### config.mk
export PLATFORM = ihp-sg13g2
export DESIGN_NAME = tpu_ctrl_flat
export DESIGN_NICKNAME = d
export VERILOG_FILES = /design/src/rtl/tpu_ctrl_pkg.sv /design/src/rtl/tpu_ctrl_if.sv /design/src/rtl/tpu_tile_iter.sv /design/src/rtl/tpu_ctrl.sv /design/src/flat_wrapper.sv
export SDC_FILE = /design/constraint.sdc
export NUM_CORES = 1
export LEC_CHECK = 0
export ABC_AREA = 1
export BUFFER_PORTS_ARGS = -buffer_cell sg13g2_buf_4
export CORE_UTILIZATION = 60
export CTS_BUF_LIST = sg13g2_buf_4
export DETAILED_ROUTE_END_ITERATION = 7
export PLACE_DENSITY = 0.84
export SYNTH_ARGS = -nofsm -noshare
export SYNTH_HDL_FRONTEND = slang
export SYNTH_SLANG_ARGS = --single-unit
### constraint.sdc
create_clock -name clk -period 4 [get_ports clk]
set_input_delay 0.4 -clock clk [delete_from_list [all_inputs] [get_ports clk]]
set_output_delay 0.4 -clock clk [all_outputs]
set_load 0.02 [all_outputs]
### src/rtl/tpu_ctrl_pkg.sv
//------------------------------------------------------------------------------
// Module      : tpu_ctrl_pkg
// Description : Shared types and helpers for the TPU matmul sequencer.
// Revision    : 1.0 - initial release
//------------------------------------------------------------------------------
`default_nettype none

package tpu_ctrl_pkg;

    localparam int ARRAY_SIZE_DEF = 4;
    localparam int DIM_W          = 4;

    typedef enum logic [2:0] {
        ST_IDLE  = 3'd0,
        ST_CLEAR = 3'd1,
        ST_FEED  = 3'd2,
        ST_DRAIN = 3'd3,
        ST_WRITE = 3'd4,
        ST_DONE  = 3'd5
    } state_t;

    // ceil(num / 2**lg); the array size is a power of two so a shift suffices
    function automatic logic [DIM_W-1:0] ceil_div_pow2(input logic [DIM_W-1:0] num,
                                                       input int               lg);
        logic [DIM_W:0] bias;
        logic [DIM_W:0] sum;
        bias = (DIM_W+1)'((1 << lg) - 1);
        sum  = {1'b0, num} + bias;
        return DIM_W'(sum >> lg);
    endfunction

endpackage

`default_nettype wire

### src/rtl/tpu_ctrl_if.sv
//------------------------------------------------------------------------------
// Module      : tpu_ctrl_if
// Description : Start/dims command and buffer/array control bundle of tpu_ctrl.
//               perf_cycles exists only when TPU_PERF_CNT_EN is defined.
// Revision    : 1.0 - initial release
//------------------------------------------------------------------------------
`default_nettype none

interface tpu_ctrl_if
    import tpu_ctrl_pkg::*;
#(
    parameter int ARRAY_SIZE = ARRAY_SIZE_DEF,
    parameter int ADDR_W     = 16
);
    localparam int ROW_W = (ARRAY_SIZE > 1) ? $clog2(ARRAY_SIZE) : 1;

    logic              start;
    logic [DIM_W-1:0]  row_a;
    logic [DIM_W-1:0]  k;
    logic [DIM_W-1:0]  col_b;
    logic [ADDR_W-1:0] index_a;
    logic [ADDR_W-1:0] index_b;
    logic              sa_clear;
    logic              sa_valid;
    logic [ROW_W-1:0]  sa_row_sel;
    logic              wr_en_out;
    logic [ADDR_W-1:0] index_out;
    logic              busy;
    logic              done;
`ifdef TPU_PERF_CNT_EN
    logic [31:0]       perf_cycles;

    modport master (output start, row_a, k, col_b,
                    input  index_a, index_b, sa_clear, sa_valid, sa_row_sel,
                           wr_en_out, index_out, busy, done, perf_cycles);
    modport slave  (input  start, row_a, k, col_b,
                    output index_a, index_b, sa_clear, sa_valid, sa_row_sel,
                           wr_en_out, index_out, busy, done, perf_cycles);
`else
    modport master (output start, row_a, k, col_b,
                    input  index_a, index_b, sa_clear, sa_valid, sa_row_sel,
                           wr_en_out, index_out, busy, done);
    modport slave  (input  start, row_a, k, col_b,
                    output index_a, index_b, sa_clear, sa_valid, sa_row_sel,
                           wr_en_out, index_out, busy, done);
`endif

endinterface

`default_nettype wire

### src/rtl/tpu_tile_iter.sv
//------------------------------------------------------------------------------
// Module      : tpu_tile_iter
// Description : Row-major tile walker; keeps running base indices for A, B, OUT.
// Revision    : 1.0 - initial release
//------------------------------------------------------------------------------
`default_nettype none

module tpu_tile_iter
    import tpu_ctrl_pkg::*;
#(
    parameter int ARRAY_SIZE = ARRAY_SIZE_DEF,
    parameter int ADDR_W     = 16
)(
    input  logic              clk,
    input  logic              rst_n,
    input  logic              load_i,
    input  logic              adv_i,
    input  logic [DIM_W-1:0]  tiles_r_i,
    input  logic [DIM_W-1:0]  tiles_c_i,
    input  logic [DIM_W-1:0]  k_i,
    output logic              last_o,
    output logic [ADDR_W-1:0] base_a_o,
    output logic [ADDR_W-1:0] base_b_o,
    output logic [ADDR_W-1:0] base_out_o
);

    logic [DIM_W-1:0]  tr_q;
    logic [DIM_W-1:0]  tc_q;
    logic [ADDR_W-1:0] base_a_q;
    logic [ADDR_W-1:0] base_b_q;
    logic [ADDR_W-1:0] base_out_q;
    logic              row_end;

    assign row_end = (tc_q == (tiles_c_i - DIM_W'(1)));
    assign last_o  = row_end && (tr_q == (tiles_r_i - DIM_W'(1)));

    // Bases advance by addition so no multiplier is needed for tr*K / tc*K
    always_ff @(posedge clk or negedge rst_n) begin
        if (!rst_n) begin
            tr_q       <= '0;
            tc_q       <= '0;
            base_a_q   <= '0;
            base_b_q   <= '0;
            base_out_q <= '0;
        end else if (load_i) begin
            tr_q       <= '0;
            tc_q       <= '0;
            base_a_q   <= '0;
            base_b_q   <= '0;
            base_out_q <= '0;
        end else if (adv_i) begin
            base_out_q <= base_out_q + ADDR_W'(ARRAY_SIZE);
            if (row_end) begin
                tc_q     <= '0;
                tr_q     <= tr_q + DIM_W'(1);
                base_b_q <= '0;
                base_a_q <= base_a_q + ADDR_W'(k_i);
            end else begin
                tc_q     <= tc_q + DIM_W'(1);
                base_b_q <= base_b_q + ADDR_W'(k_i);
            end
        end
    end

    assign base_a_o   = base_a_q;
    assign base_b_o   = base_b_q;
    assign base_out_o = base_out_q;

endmodule

`default_nettype wire

### src/rtl/tpu_ctrl.sv
//------------------------------------------------------------------------------
// Module      : tpu_ctrl
// Description : Tiled matmul sequencer driving GBUFF_A/B reads, systolic array
//               control and GBUFF_OUT writes. Optional TPU_PERF_CNT_EN adds
//               a saturating busy-cycle counter on bus.perf_cycles.
// Revision    : 1.0 - initial release
//------------------------------------------------------------------------------
`default_nettype none

module tpu_ctrl
    import tpu_ctrl_pkg::*;
#(
    parameter int ARRAY_SIZE = ARRAY_SIZE_DEF,
    parameter int ADDR_W     = 16
)(
    input  logic       clk,
    input  logic       rst_n,
    tpu_ctrl_if.slave  bus
);

    localparam int LG_N  = $clog2(ARRAY_SIZE);
    localparam int ROW_W = (ARRAY_SIZE > 1) ? LG_N : 1;
    localparam int CNT_W = $clog2(2 * ARRAY_SIZE + 16);
    localparam logic [CNT_W-1:0] DRAIN_LAST = CNT_W'(2 * ARRAY_SIZE - 1);
    localparam logic [CNT_W-1:0] WRITE_LAST = CNT_W'(ARRAY_SIZE - 1);

    state_t            state_q, state_d;
    logic [CNT_W-1:0]  cnt_q, cnt_d;
    logic [DIM_W-1:0]  k_q, k_d;
    logic [DIM_W-1:0]  tiles_r_q, tiles_r_d;
    logic [DIM_W-1:0]  tiles_c_q, tiles_c_d;

    logic              sa_clear_q, sa_clear_d;
    logic              sa_valid_q, sa_valid_d;
    logic              wr_en_q, wr_en_d;
    logic [ROW_W-1:0]  row_sel_q, row_sel_d;
    logic [ADDR_W-1:0] index_a_q, index_a_d;
    logic [ADDR_W-1:0] index_b_q, index_b_d;
    logic [ADDR_W-1:0] index_out_q, index_out_d;
    logic              busy_q, busy_d;
    logic              done_q, done_d;

    logic              iter_load;
    logic              iter_adv;
    logic              last_tile;
    logic [ADDR_W-1:0] base_a;
    logic [ADDR_W-1:0] base_b;
    logic [ADDR_W-1:0] base_out;
    logic              dims_zero;

    assign dims_zero = (bus.row_a == '0) || (bus.k == '0) || (bus.col_b == '0);

    tpu_tile_iter #(
        .ARRAY_SIZE (ARRAY_SIZE),
        .ADDR_W     (ADDR_W)
    ) u_iter (
        .clk        (clk),
        .rst_n      (rst_n),
        .load_i     (iter_load),
        .adv_i      (iter_adv),
        .tiles_r_i  (tiles_r_q),
        .tiles_c_i  (tiles_c_q),
        .k_i        (k_q),
        .last_o     (last_tile),
        .base_a_o   (base_a),
        .base_b_o   (base_b),
        .base_out_o (base_out)
    );

    always_comb begin
        state_d   = state_q;
        cnt_d     = cnt_q;
        k_d       = k_q;
        tiles_r_d = tiles_r_q;
        tiles_c_d = tiles_c_q;
        iter_load = 1'b0;
        iter_adv  = 1'b0;
        case (state_q)
            ST_IDLE: begin
                cnt_d = '0;
                if (bus.start) begin
                    k_d       = bus.k;
                    tiles_r_d = ceil_div_pow2(bus.row_a, LG_N);
                    tiles_c_d = ceil_div_pow2(bus.col_b, LG_N);
                    iter_load = 1'b1;
                    state_d   = dims_zero ? ST_DONE : ST_CLEAR;
                end
            end
            ST_CLEAR: begin
                cnt_d   = '0;
                state_d = ST_FEED;
            end
            ST_FEED: begin
                if (cnt_q == (CNT_W'(k_q) - CNT_W'(1))) begin
                    cnt_d   = '0;
                    state_d = ST_DRAIN;
                end else begin
                    cnt_d = cnt_q + CNT_W'(1);
                end
            end
            ST_DRAIN: begin
                if (cnt_q == DRAIN_LAST) begin
                    cnt_d   = '0;
                    state_d = ST_WRITE;
                end else begin
                    cnt_d = cnt_q + CNT_W'(1);
                end
            end
            ST_WRITE: begin
                if (cnt_q == WRITE_LAST) begin
                    cnt_d = '0;
                    if (last_tile) begin
                        state_d = ST_DONE;
                    end else begin
                        state_d  = ST_CLEAR;
                        iter_adv = 1'b1;
                    end
                end else begin
                    cnt_d = cnt_q + CNT_W'(1);
                end
            end
            ST_DONE:  state_d = ST_IDLE;
            default:  state_d = ST_IDLE;
        endcase
    end

    // Outputs are decoded from the next state so they leave the flops aligned with it
    always_comb begin
        sa_clear_d  = (state_d == ST_CLEAR);
        sa_valid_d  = (state_q == ST_FEED);
        wr_en_d     = (state_d == ST_WRITE);
        row_sel_d   = (state_d == ST_WRITE) ? cnt_d[ROW_W-1:0] : '0;
        index_a_d   = (state_d == ST_FEED)  ? base_a + ADDR_W'(cnt_d) : '0;
        index_b_d   = (state_d == ST_FEED)  ? base_b + ADDR_W'(cnt_d) : '0;
        index_out_d = (state_d == ST_WRITE) ? base_out + ADDR_W'(cnt_d) : '0;
        busy_d      = (state_d != ST_IDLE);
        done_d      = (state_d == ST_DONE);
    end

    always_ff @(posedge clk or negedge rst_n) begin
        if (!rst_n) begin
            state_q     <= ST_IDLE;
            cnt_q       <= '0;
            k_q         <= '0;
            tiles_r_q   <= '0;
            tiles_c_q   <= '0;
            sa_clear_q  <= 1'b0;
            sa_valid_q  <= 1'b0;
            wr_en_q     <= 1'b0;
            row_sel_q   <= '0;
            index_a_q   <= '0;
            index_b_q   <= '0;
            index_out_q <= '0;
            busy_q      <= 1'b0;
            done_q      <= 1'b0;
        end else begin
            state_q     <= state_d;
            cnt_q       <= cnt_d;
            k_q         <= k_d;
            tiles_r_q   <= tiles_r_d;
            tiles_c_q   <= tiles_c_d;
            sa_clear_q  <= sa_clear_d;
            sa_valid_q  <= sa_valid_d;
            wr_en_q     <= wr_en_d;
            row_sel_q   <= row_sel_d;
            index_a_q   <= index_a_d;
            index_b_q   <= index_b_d;
            index_out_q <= index_out_d;
            busy_q      <= busy_d;
            done_q      <= done_d;
        end
    end

`ifdef TPU_PERF_CNT_EN
    logic [31:0] perf_q;

    // Counts the working states only, so a zero-dim launch reads back 0
    always_ff @(posedge clk or negedge rst_n) begin
        if (!rst_n) begin
            perf_q <= '0;
        end else if ((state_q == ST_IDLE) && bus.start) begin
            perf_q <= '0;
        end else if ((state_q != ST_IDLE) && (state_q != ST_DONE) && (perf_q != '1)) begin
            perf_q <= perf_q + 32'd1;
        end
    end

    assign bus.perf_cycles = perf_q;
`endif

    assign bus.index_a    = index_a_q;
    assign bus.index_b    = index_b_q;
    assign bus.sa_clear   = sa_clear_q;
    assign bus.sa_valid   = sa_valid_q;
    assign bus.sa_row_sel = row_sel_q;
    assign bus.wr_en_out  = wr_en_q;
    assign bus.index_out  = index_out_q;
    assign bus.busy       = busy_q;
    assign bus.done       = done_q;

endmodule

`default_nettype wire

### src/flat_wrapper.sv
// flat-port wrapper written by rule: the top's interface ports become plain ports
module tpu_ctrl_flat import tpu_ctrl_pkg::*;
#(
    parameter int ARRAY_SIZE = ARRAY_SIZE_DEF,
    parameter int ADDR_W     = 16
)
  (clk, rst_n, bus_start, bus_row_a, bus_k, bus_col_b, bus_index_a, bus_index_b, bus_sa_clear, bus_sa_valid, bus_sa_row_sel, bus_wr_en_out, bus_index_out, bus_busy, bus_done);
  tpu_ctrl_if #(.ARRAY_SIZE(ARRAY_SIZE), .ADDR_W(ADDR_W)) bus_i ();
  input  logic clk;
  input  logic rst_n;
  input wire logic [$bits(bus_i.start)-1:0] bus_start;
  input wire logic [$bits(bus_i.row_a)-1:0] bus_row_a;
  input wire logic [$bits(bus_i.k)-1:0] bus_k;
  input wire logic [$bits(bus_i.col_b)-1:0] bus_col_b;
  output wire logic [$bits(bus_i.index_a)-1:0] bus_index_a;
  output wire logic [$bits(bus_i.index_b)-1:0] bus_index_b;
  output wire logic [$bits(bus_i.sa_clear)-1:0] bus_sa_clear;
  output wire logic [$bits(bus_i.sa_valid)-1:0] bus_sa_valid;
  output wire logic [$bits(bus_i.sa_row_sel)-1:0] bus_sa_row_sel;
  output wire logic [$bits(bus_i.wr_en_out)-1:0] bus_wr_en_out;
  output wire logic [$bits(bus_i.index_out)-1:0] bus_index_out;
  output wire logic [$bits(bus_i.busy)-1:0] bus_busy;
  output wire logic [$bits(bus_i.done)-1:0] bus_done;
  assign bus_i.start = bus_start;
  assign bus_i.row_a = bus_row_a;
  assign bus_i.k = bus_k;
  assign bus_i.col_b = bus_col_b;
  assign bus_index_a = bus_i.index_a;
  assign bus_index_b = bus_i.index_b;
  assign bus_sa_clear = bus_i.sa_clear;
  assign bus_sa_valid = bus_i.sa_valid;
  assign bus_sa_row_sel = bus_i.sa_row_sel;
  assign bus_wr_en_out = bus_i.wr_en_out;
  assign bus_index_out = bus_i.index_out;
  assign bus_busy = bus_i.busy;
  assign bus_done = bus_i.done;
  tpu_ctrl #(.ARRAY_SIZE(ARRAY_SIZE), .ADDR_W(ADDR_W)) u_core (.clk(clk), .rst_n(rst_n), .bus(bus_i));
endmodule
### ihp-sg13g2_excerpts/config.mk
# Some lines of ihp-sg13g2/config.mk
# A value set with ?= is a default, which the design's own settings replace.
export DONT_USE_CELLS += \
sg13g2_lgcp_1 \
sg13g2_sighold \
sg13g2_slgcp_1 \
sg13g2_dfrbp_2
export CORE_MARGIN ?= 17.5
export PLACE_DENSITY ?= 0.65
export MIN_ROUTING_LAYER    ?= Metal2
export MAX_ROUTING_LAYER    ?= Metal5
### ihp-sg13g2_excerpts/tech.lef
# Some lines of ihp-sg13g2/lef/sg13g2_tech.lef
LAYER Metal1
  TYPE ROUTING ;
  DIRECTION HORIZONTAL ;
  PITCH 0.42 ;
  WIDTH 0.16 ;
END Metal1
LAYER Metal2
  TYPE ROUTING ;
  DIRECTION VERTICAL ;
  PITCH 0.48 ;
  WIDTH 0.20 ;
END Metal2
LAYER Metal3
  TYPE ROUTING ;
  DIRECTION HORIZONTAL ;
  PITCH 0.42 ;
  WIDTH 0.20 ;
END Metal3
LAYER Metal4
  TYPE ROUTING ;
  DIRECTION VERTICAL ;
  PITCH 0.48 ;
  WIDTH 0.20 ;
END Metal4
LAYER Metal5
  TYPE ROUTING ;
  DIRECTION HORIZONTAL ;
  PITCH 0.42 ;
  WIDTH 0.20 ;
END Metal5
# Some lines of ihp-sg13g2/lef/sg13g2_stdcell.lef
SITE CoreSite
  CLASS CORE ;
  SIZE 0.48 BY 3.78 ;
END CoreSite
### ihp-sg13g2_excerpts/setRC.tcl
# Some lines of ihp-sg13g2/setRC.tcl
# kohm/um and pF/um, for estimates until the routed wires are extracted.
set_layer_rc -layer Metal2 -resistance 2.53519E-03 -capacitance 1.69121E-04
set_layer_rc -layer Metal3 -resistance 1.54329E-03 -capacitance 1.82832E-04
set_layer_rc -layer Metal4 -resistance 6.31424E-04 -capacitance 1.66454E-04
set_layer_rc -layer Metal5 -resistance 6.84051E-04 -capacitance 8.57431E-05
set_wire_rc -signal -resistance 2.07259E-03 -capacitance 1.73072E-04
set_wire_rc -clock -resistance 2.48603E-03 -capacitance 1.44812E-04
### ihp-sg13g2_excerpts/cells.lib
/* Excerpt of the cell library that the flow read, with its values unchanged. It holds, for a
   selection of cell families, the type with the most instances after synthesis. Some cells of the
   worst setup path after synthesis are included. Some of that path's arcs have their delay table,
   with only the index points near the path's slews and loads. Of an arc's conditions, only those
   that set its delay on the path are kept. Everything else is left out. */
/* ihp-sg13g2/lib/sg13g2_stdcell_typ_1p20V_25C.lib */
library (sg13g2_stdcell_typ_1p20V_25C) {
  delay_model : table_lookup;
  capacitive_load_unit (1,pf);
  leakage_power_unit : "1pW";
  time_unit : "1ns";
  voltage_unit : "1V";
  nom_temperature : 25;
  nom_voltage : 1.2;
  operating_conditions (sg13g2_stdcell_typ_1p20V_25C) {
    process : 1;
    temperature : 25;
    voltage : 1.2;
  }
  lu_table_template (TIMING_DELAY_7x7ds1) {
    variable_1 : input_net_transition;
    variable_2 : total_output_net_capacitance;
  }
  cell (sg13g2_a21oi_2) {
    area : 14.5152;
    pin (Y) {
      direction : "output";
      function : "!((A1*A2)+B1)";
      timing () {
        related_pin : "B1";
        timing_sense : negative_unate;
        timing_type : combinational;
        when : "(A1 * !A2)";
        cell_fall (TIMING_DELAY_7x7ds1) {
          index_1 ("0.0186, 0.0966, 0.174");
          index_2 ("0.001, 0.0468");
          values ( \
            "0.0200406, 0.0739098", \
            "0.0394624, 0.119988", \
            "0.0497939, 0.154382" \
          );
        }
      }
    }
    pin (A1) {
      direction : "input";
      capacitance : 0.00581304;
    }
    pin (A2) {
      direction : "input";
      capacitance : 0.00608028;
    }
    pin (B1) {
      direction : "input";
      capacitance : 0.00564011;
    }
  }
  cell (sg13g2_buf_4) {
    area : 14.5152;
    pin (X) {
      direction : "output";
      function : "A";
      timing () {
        related_pin : "A";
        timing_sense : positive_unate;
        timing_type : combinational;
        cell_fall (TIMING_DELAY_7x7ds1) {
          index_1 ("0.0186, 0.0966, 0.174");
          index_2 ("0.001, 0.0936");
          values ( \
            "0.0624446, 0.126646", \
            "0.0998451, 0.165055", \
            "0.124525, 0.191821" \
          );
        }
      }
    }
    pin (A) {
      direction : "input";
      capacitance : 0.00370215;
    }
  }
  cell (sg13g2_dfrbpq_1) {
    area : 48.9888;
    cell_leakage_power : 510.516;
    pin (Q) {
      direction : "output";
      function : "IQ";
    }
    pin (CLK) {
      direction : "input";
      capacitance : 0.00276968;
    }
    pin (D) {
      direction : "input";
      capacitance : 0.00141962;
    }
    pin (RESET_B) {
      direction : "input";
      capacitance : 0.00508666;
    }
    ff (IQ,IQN) {
      clear : "RESET_B'";
      clocked_on : "CLK";
      next_state : "D";
    }
  }
  cell (sg13g2_inv_1) {
    area : 5.4432;
    cell_leakage_power : 63.0032;
    pin (Y) {
      direction : "output";
      function : "!(A)";
    }
    pin (A) {
      direction : "input";
      capacitance : 0.00286745;
    }
  }
  cell (sg13g2_nand2_1) {
    area : 7.2576;
    cell_leakage_power : 81.2456;
    pin (Y) {
      direction : "output";
      function : "!(A*B)";
    }
    pin (A) {
      direction : "input";
      capacitance : 0.00288593;
    }
    pin (B) {
      direction : "input";
      capacitance : 0.00297812;
    }
  }
  cell (sg13g2_nand2_2) {
    area : 10.8864;
    pin (Y) {
      direction : "output";
      function : "!(A*B)";
      timing () {
        related_pin : "A";
        timing_sense : negative_unate;
        timing_type : combinational;
        cell_rise (TIMING_DELAY_7x7ds1) {
          index_1 ("0.0186, 0.0966");
          index_2 ("0.001, 0.0468, 0.078");
          values ( \
            "0.0204448, 0.0866931, 0.130066", \
            "0.0389719, 0.129352, 0.17423" \
          );
        }
      }
    }
    pin (A) {
      direction : "input";
      capacitance : 0.00559162;
    }
    pin (B) {
      direction : "input";
      capacitance : 0.00571313;
    }
  }
  cell (sg13g2_nor2_1) {
    area : 7.2576;
    cell_leakage_power : 82.9235;
    pin (Y) {
      direction : "output";
      function : "!(A+B)";
    }
    pin (A) {
      direction : "input";
      capacitance : 0.00304068;
    }
    pin (B) {
      direction : "input";
      capacitance : 0.00291906;
    }
  }
  cell (sg13g2_nor2_2) {
    area : 10.8864;
    pin (Y) {
      direction : "output";
      function : "!(A+B)";
      timing () {
        related_pin : "B";
        timing_sense : negative_unate;
        timing_type : combinational;
        cell_rise (TIMING_DELAY_7x7ds1) {
          index_1 ("0.0186, 0.0966, 0.174");
          index_2 ("0.001, 0.0234, 0.039");
          values ( \
            "0.0310609, 0.0993172, 0.144975", \
            "0.0515849, 0.133242, 0.179925", \
            "0.062146, 0.161613, 0.212425" \
          );
        }
      }
    }
    pin (A) {
      direction : "input";
      capacitance : 0.00580332;
    }
    pin (B) {
      direction : "input";
      capacitance : 0.00560432;
    }
  }
  cell (sg13g2_o21ai_1) {
    area : 9.072;
    cell_leakage_power : 126.64;
    pin (Y) {
      direction : "output";
      function : "!((A1+A2)*B1)";
      timing () {
        related_pin : "B1";
        timing_sense : negative_unate;
        timing_type : combinational;
        when : "(!A1 * A2)";
        cell_fall (TIMING_DELAY_7x7ds1) {
          index_1 ("0.0186, 0.0966, 0.174");
          index_2 ("0.001, 0.0234");
          values ( \
            "0.0305325, 0.125421", \
            "0.0513187, 0.164905", \
            "0.0623565, 0.198658" \
          );
        }
      }
    }
    pin (A1) {
      direction : "input";
      capacitance : 0.00337155;
    }
    pin (A2) {
      direction : "input";
      capacitance : 0.0033406;
    }
    pin (B1) {
      direction : "input";
      capacitance : 0.00320963;
    }
  }
  cell (sg13g2_xnor2_1) {
    area : 14.5152;
    pin (Y) {
      direction : "output";
      function : "!(A^B)";
      timing () {
        related_pin : "B";
        timing_sense : positive_unate;
        timing_type : combinational;
        when : "A";
        cell_fall (TIMING_DELAY_7x7ds1) {
          index_1 ("0.0186, 0.0966, 0.174");
          index_2 ("0.001, 0.0234");
          values ( \
            "0.0719399, 0.16319", \
            "0.103958, 0.197621", \
            "0.124748, 0.219568" \
          );
        }
      }
    }
    pin (A) {
      direction : "input";
      capacitance : 0.00562179;
    }
    pin (B) {
      direction : "input";
      capacitance : 0.00508831;
    }
  }
}
# Cells and area after synthesis, for the excerpt's cell types
# synth_cell_usage
lib_cell,count,area_um2
dfrbpq_1,127,6221.6
nor2_1,107,776.6
inv_1,105,571.5
nand2_1,90,653.2
o21ai_1,52,471.7
xnor2_1,18,261.3
nand2_2,15,163.3
nor2_2,9,98.0
a21oi_2,2,29.0
buf_4,2,29.0
other types (23),245,2431.2
all cells,772,11706.4

# Cell delays on the worst setup path before layout
# Ideal clock, no wire load.
# synth_launch
path_kind,register to register
launch_clk_at_ns,0.0000
# synth_arcs
lib_cell,pins,edges,in_slew_ns,fanout,load_cap_pF,arc_delay_ns,out_arrival_ns
dfrbpq_1,CLK to Q,rise to fall,0.0000,1,0.0168,0.1839,0.1839
buf_16,A to X,fall to fall,0.0597,7,0.0315,0.0881,0.2720
nor2_2,A to Y,fall to rise,0.0232,3,0.0110,0.0707,0.3427
nand3_1,A to Y,rise to fall,0.0632,3,0.0110,0.1221,0.4647
xnor2_1,B to Y,fall to fall,0.1180,1,0.0058,0.1300,0.5948
nor2_2,A to Y,fall to rise,0.0583,1,0.0060,0.0669,0.6617
nand2_2,B to Y,rise to fall,0.0493,2,0.0084,0.0597,0.7214
nand2_2,A to Y,fall to rise,0.0420,4,0.0118,0.0434,0.7648
nand3_1,A to Y,rise to fall,0.0428,1,0.0028,0.0633,0.8281
nand2_1,A to Y,fall to rise,0.0527,1,0.0033,0.0394,0.8675
o21ai_1,B1 to Y,rise to fall,0.0312,1,0.0036,0.0450,0.9126
buf_4,A to X,fall to fall,0.0444,7,0.0283,0.0938,1.0064
xnor2_1,B to Y,fall to fall,0.0370,2,0.0080,0.1082,1.1146
nor2_2,B to Y,fall to rise,0.0716,2,0.0088,0.0719,1.1865
a21oi_2,B1 to Y,rise to fall,0.0627,3,0.0117,0.0471,1.2336
nand2_2,A to Y,fall to rise,0.0644,2,0.0058,0.0398,1.2734
nand4_1,A to Y,rise to fall,0.0394,4,0.0139,0.1684,1.4418
nor3_2,C to Y,fall to rise,0.1865,7,0.0234,0.1994,1.6412
nand3_1,A to Y,rise to fall,0.1972,1,0.0022,0.0985,1.7397
nor2b_1,B_N to Y,fall to fall,0.0740,1,0.0058,0.0945,1.8342
nor2_2,A to Y,fall to rise,0.0336,1,0.0014,0.0451,1.8794
# synth_path_end
arrival_time_ns,1.8794
t_required_ns,3.8809
slack_ns,2.0015

==> impl_metrics.csv <==
group,metric,value,unit
outcome,status,"finished with violations",
outcome,violations,"fanout limit",
timing,final_hold_viol_count,0,
die,io_pins,70,
clock_tree,cts_htree_levels,5,
timing,finalCritPeriodShare,0.644,
worst_setup_path,crit_buf_inv,1,
pwr,seq_power_share,0.679,
pwr,power_frac_clock,0.308,
synthesis,synthCells,772,
synthesis,synth-seq-cells,127,
pwr,ir_drop,2.36,mV
synthesis,ys_types,33,
worst_setup_path,crit_family,"simple AND/OR/NAND/NOR gates",
placed_design,gp_congestion,0.530,
pwr,p_leak,422,nW
timing,hold_ws,0.225,ns
timing,worstMarginPinSlew,0.525,ns
detailed_routing,drt_iter0_markers,333,
timing,fmax,0.388,GHz
worst_setup_path,worstPathRequired,4.24,ns
timing,finalSetupTns,0,ns
detailed_routing,routed_wl,21.6,mm
synthesis,yosys.area.top_type,"dfrbpq_1",
pwr,powerDensity,186,mW/mm^2
synthesis,seq_area_frac_synth,0.531,
synthesis,synth_area,0.0117,mm^2
placed_design,hpwl,16.4,mm
clock_tree,cts_root_buffer,"buf_4",
synthesis,synth_ff_type,"dfrbpq_1",
die,start_util,0.618,
clock_tree,clockBufferDepth,3,
detailed_routing,routedWlPerCell,23.8,um
worst_setup_path,worstSetupPathType,"flop to flop",
grt,grt_first_pass_wirelength,35.4,mm
clock_tree,cts_tree,"done",
die,tapCellCount,0,
layout,n_antenna_cell,0,
die,core,0.0189,mm^2
clock_tree,cts_sinks,127,
worst_hold_path,hold_depth,3,
timing,drv_fanout,1,
layout,fill_cells,891,
clock_tree,cts_resized,0,
layout,fin_util,0.709,
timing,slew_headroom,0.790,
timing,fin_skew,0.0126,ns
detailed_routing,vias,5595,
worst_setup_path,crit_path_start_kind,"flop",
layout,multiInputGateArea,0.00464,mm^2
worst_setup_path,cp.arrival,2.82,ns
worst_setup_path,crit_path_end_kind,"flop",
worst_setup_path,critPathMaxStageDelay,0.27,ns
synthesis,synth.net_count,787,
worst_setup_path,rr_worst_depth,19,
worst_setup_path,crit_top_cell,"nand2_2",
run,maxCapViolations,0,
synthesis,yosysTopAreaCellShare,0.531,
clock_tree,hold_buffers,0,
die,die_area,0.0305,mm^2
pwr,pwr-share-comb,0.013,
worst_setup_path,worstPathMaxFanout,7,
synthesis,syn_avg_cell_area,15.2,um^2
die,chipHeight,175,um
detailed_routing,dr.pass1.iters,4,
timing,rsz0062_at_grt,"false",
clock_tree,cts_buffers,49,
clock_tree,cts.clk_slew.worst_paths,0.03,ns
worst_setup_path,critPathSlowestCell,"nor3_2",
layout,syn2layout_area_growth,14.7,%
synthesis,synth_most_common_cell,"dfrbpq_1",
placed_design,portBuffers,69,
die,rows,36,
timing,finalSetupViolCount,0,
timing,maxSlewViolCount,0,
detailed_routing,post_drt_via_cell_ratio,6.17,
grt,gr-total-overflow,0,
synthesis,ys_warn_count,1,
synthesis,synth_area_leaders,"dfrbpq_1 (53%), nor2_1 (6.6%), nand2_1 (5.6%)",
timing,fin_crit,2.57,ns
layout,seq_area,0.00622,mm^2
worst_setup_path,path_cells,"nor2_2 -> nand3_1 -> xnor2_1 -> nor2_2 -> nand2_2 -> nand2_2 -> nand3_1 -> nand2_1 -> o21ai_1 -> xnor2_1 -> nor2_2 -> a21oi_2 -> nand2_2 -> nand4_1 -> nor3_2 -> nand2_2 -> inv_2 -> o21ai_1 -> nor2b_1",
grt,antenna_found_initial,0,
worst_hold_path,min_path_type,"input pin to flop",
layout,final_layout_size_suffix_gt1_frac,0.163,
pwr,intPower,2.15,mW
clock_tree,clk_latency,0.38,ns
grt,track_usage,0.0974,
grt,grt_pass1_vias,5578,
pwr,p_sw_frac,0.138,
detailed_routing,drtAntennaViolNets,0,
detailed_routing,drc,0,
layout,num-nets-final,923,
die,die_x,175,um
synthesis,synthTopCellsByCount,"dfrbpq_1 (127), nor2_1 (107), inv_1 (105)",
grt,grt_max_degree,17,
clock_tree,cts_setup_buffers,0,
worst_setup_path,worstSetupPathDepth,19,
pwr,switchingPower,0.343,mW
==> path summary, 6_finish.rpt <==
check / slack (ns) / start / to
worst max-delay path: 1.43 / u_core.k_q[1] / u_core.bus.index_out[12]
worst min-delay path: 0.23 / bus_k[3] / u_core.k_q[3]
worst max register to register: 1.43 / u_core.k_q[1] / u_core.bus.index_out[12]
worst min register to register: 0.30 / u_core.tiles_r_q[2] / u_core.tiles_r_q[2]
max in group asynchronous: 2.74 / rst_n / u_core.cnt_q[4]
min in group asynchronous: 0.24 / rst_n / u_core.bus.index_out[9]
==> layer usage <==
| metal | vias up | global-route usage | part of all wire | wire, um |
|---|---|---|---|---|
| Metal1 | 2863 | - | - | - |
| Metal2 | 2533 | 0.259 | 0.53 | 11400 |
| Metal5 | - | 0 | 0.0024 | 51 |
| Metal4 | 4 | 0.00371 | 0.054 | 1160 |
| Metal3 | 195 | 0.141 | 0.41 | 8950 |
==> metrics by stage <==
step | instances | cell area, um^2 | setup slack, ns | total power, mW
global route | 907 | 13400 | 1.21 | 2.57
floorplan | 772 | 11700 | 2.00 | 1.72
CTS | 907 | 13400 | 1.44 | 2.50
global placement | 857 | 12700 | 1.61 | 1.74
finish | 907 | 13400 | 1.43 | 2.49
detailed placement | 857 | 12700 | 1.47 | 1.74
==> final cells by class <==
cell class,count,area share
Clock buffer,49,0.0530
Clock inverter,1,0.000405
Inverter,107,0.0436
Multi-Input combinational cell,518,0.346
Sequential cell,127,0.463
Timing Repair Buffer,105,0.0940
==> placed cells by master, fill, tap and decap left out, types with 3 or more instances in the layout <==
| cell type | synthesis | final |
|---|---|---|
| a21oi_1 | 46 | 46 |
| nor2b_1 | 22 | 22 |
| xnor2_1 | 18 | 18 |
| buf_4 | 2 | 118 |
| buf_1 | 14 | 36 |
| nand2b_1 | 10 | 10 |
| and2_1 | 8 | 8 |
| dfrbpq_1 | 127 | 127 |
| a221oi_1 | 3 | 3 |
| nand2_2 | 15 | 15 |
| nand4_1 | 13 | 13 |
| inv_1 | 105 | 106 |
| or2_1 | 3 | 3 |
| nor2_1 | 107 | 107 |
| and3_1 | 4 | 4 |
| nor2_2 | 9 | 9 |
| nand3_1 | 28 | 28 |
| nor4_1 | 4 | 4 |
| a21o_1 | 4 | 4 |
| o21ai_1 | 52 | 52 |
| nor3_1 | 64 | 64 |
| xor2_1 | 9 | 9 |
| nand2_1 | 90 | 90 |
==> registers in the layout (all words and copies together) (netlist names) <==
register and cells:
u_core.u_iter.base_a_o 16, u_core.bus.wr_en_out 1, u_core.k_q 4, u_core.u_iter.base_b_o 16, u_core.cnt_q 5, u_core.bus.sa_row_sel 2
u_core.u_iter.base_out_o 14, u_core.u_iter.tc_q 4, u_core.bus.busy 1, u_core.bus.index_out 16, u_core.bus.index_a 16, u_core.bus.done 1
u_core.u_iter.tr_q 4, u_core.bus.sa_clear 1, u_core.state_q 3, u_core.tiles_r_q 3, u_core.bus.index_b 16, u_core.bus.sa_valid 1
u_core.tiles_c_q 3
==> power groups by stage <==
stage	sequential [mW]	clock [mW]	combinational (mW)
floorplan	1.71	0	0.00283
global placement	1.71	0	0.0307
detailed placement	1.71	0	0.0318
CTS	1.69	0.779	0.0320
global route	1.69	0.844	0.0348
finish	1.69	0.769	0.0315
==> worst register-to-register path, stage delays in order, from the launching register on <==
cell      delay, ns
dfrbpq_1       0.26
nor2_2         0.12
nand3_1        0.16
xnor2_1        0.15
nor2_2         0.08
nand2_2        0.07
nand2_2        0.06
nand3_1        0.07
nand2_1        0.05
o21ai_1        0.25
xnor2_1        0.19
nor2_2         0.11
a21oi_2        0.07
nand2_2        0.06
nand4_1        0.23
nor3_2         0.27
nand2_2        0.09
inv_2          0.05
o21ai_1        0.06
nor2b_1        0.07
==> kinds of logic after synthesis <==
family | count (synthesis) | synth area share
AND/OR/NAND/NOR | 382 | 0.275
flip-flops | 127 | 0.531
buffers and inverters | 127 | 0.0718
AO/OA/AOI/OAI | 109 | 0.0883
XOR/XNOR | 27 | 0.0335
Power figures use the tool's default switching activity.
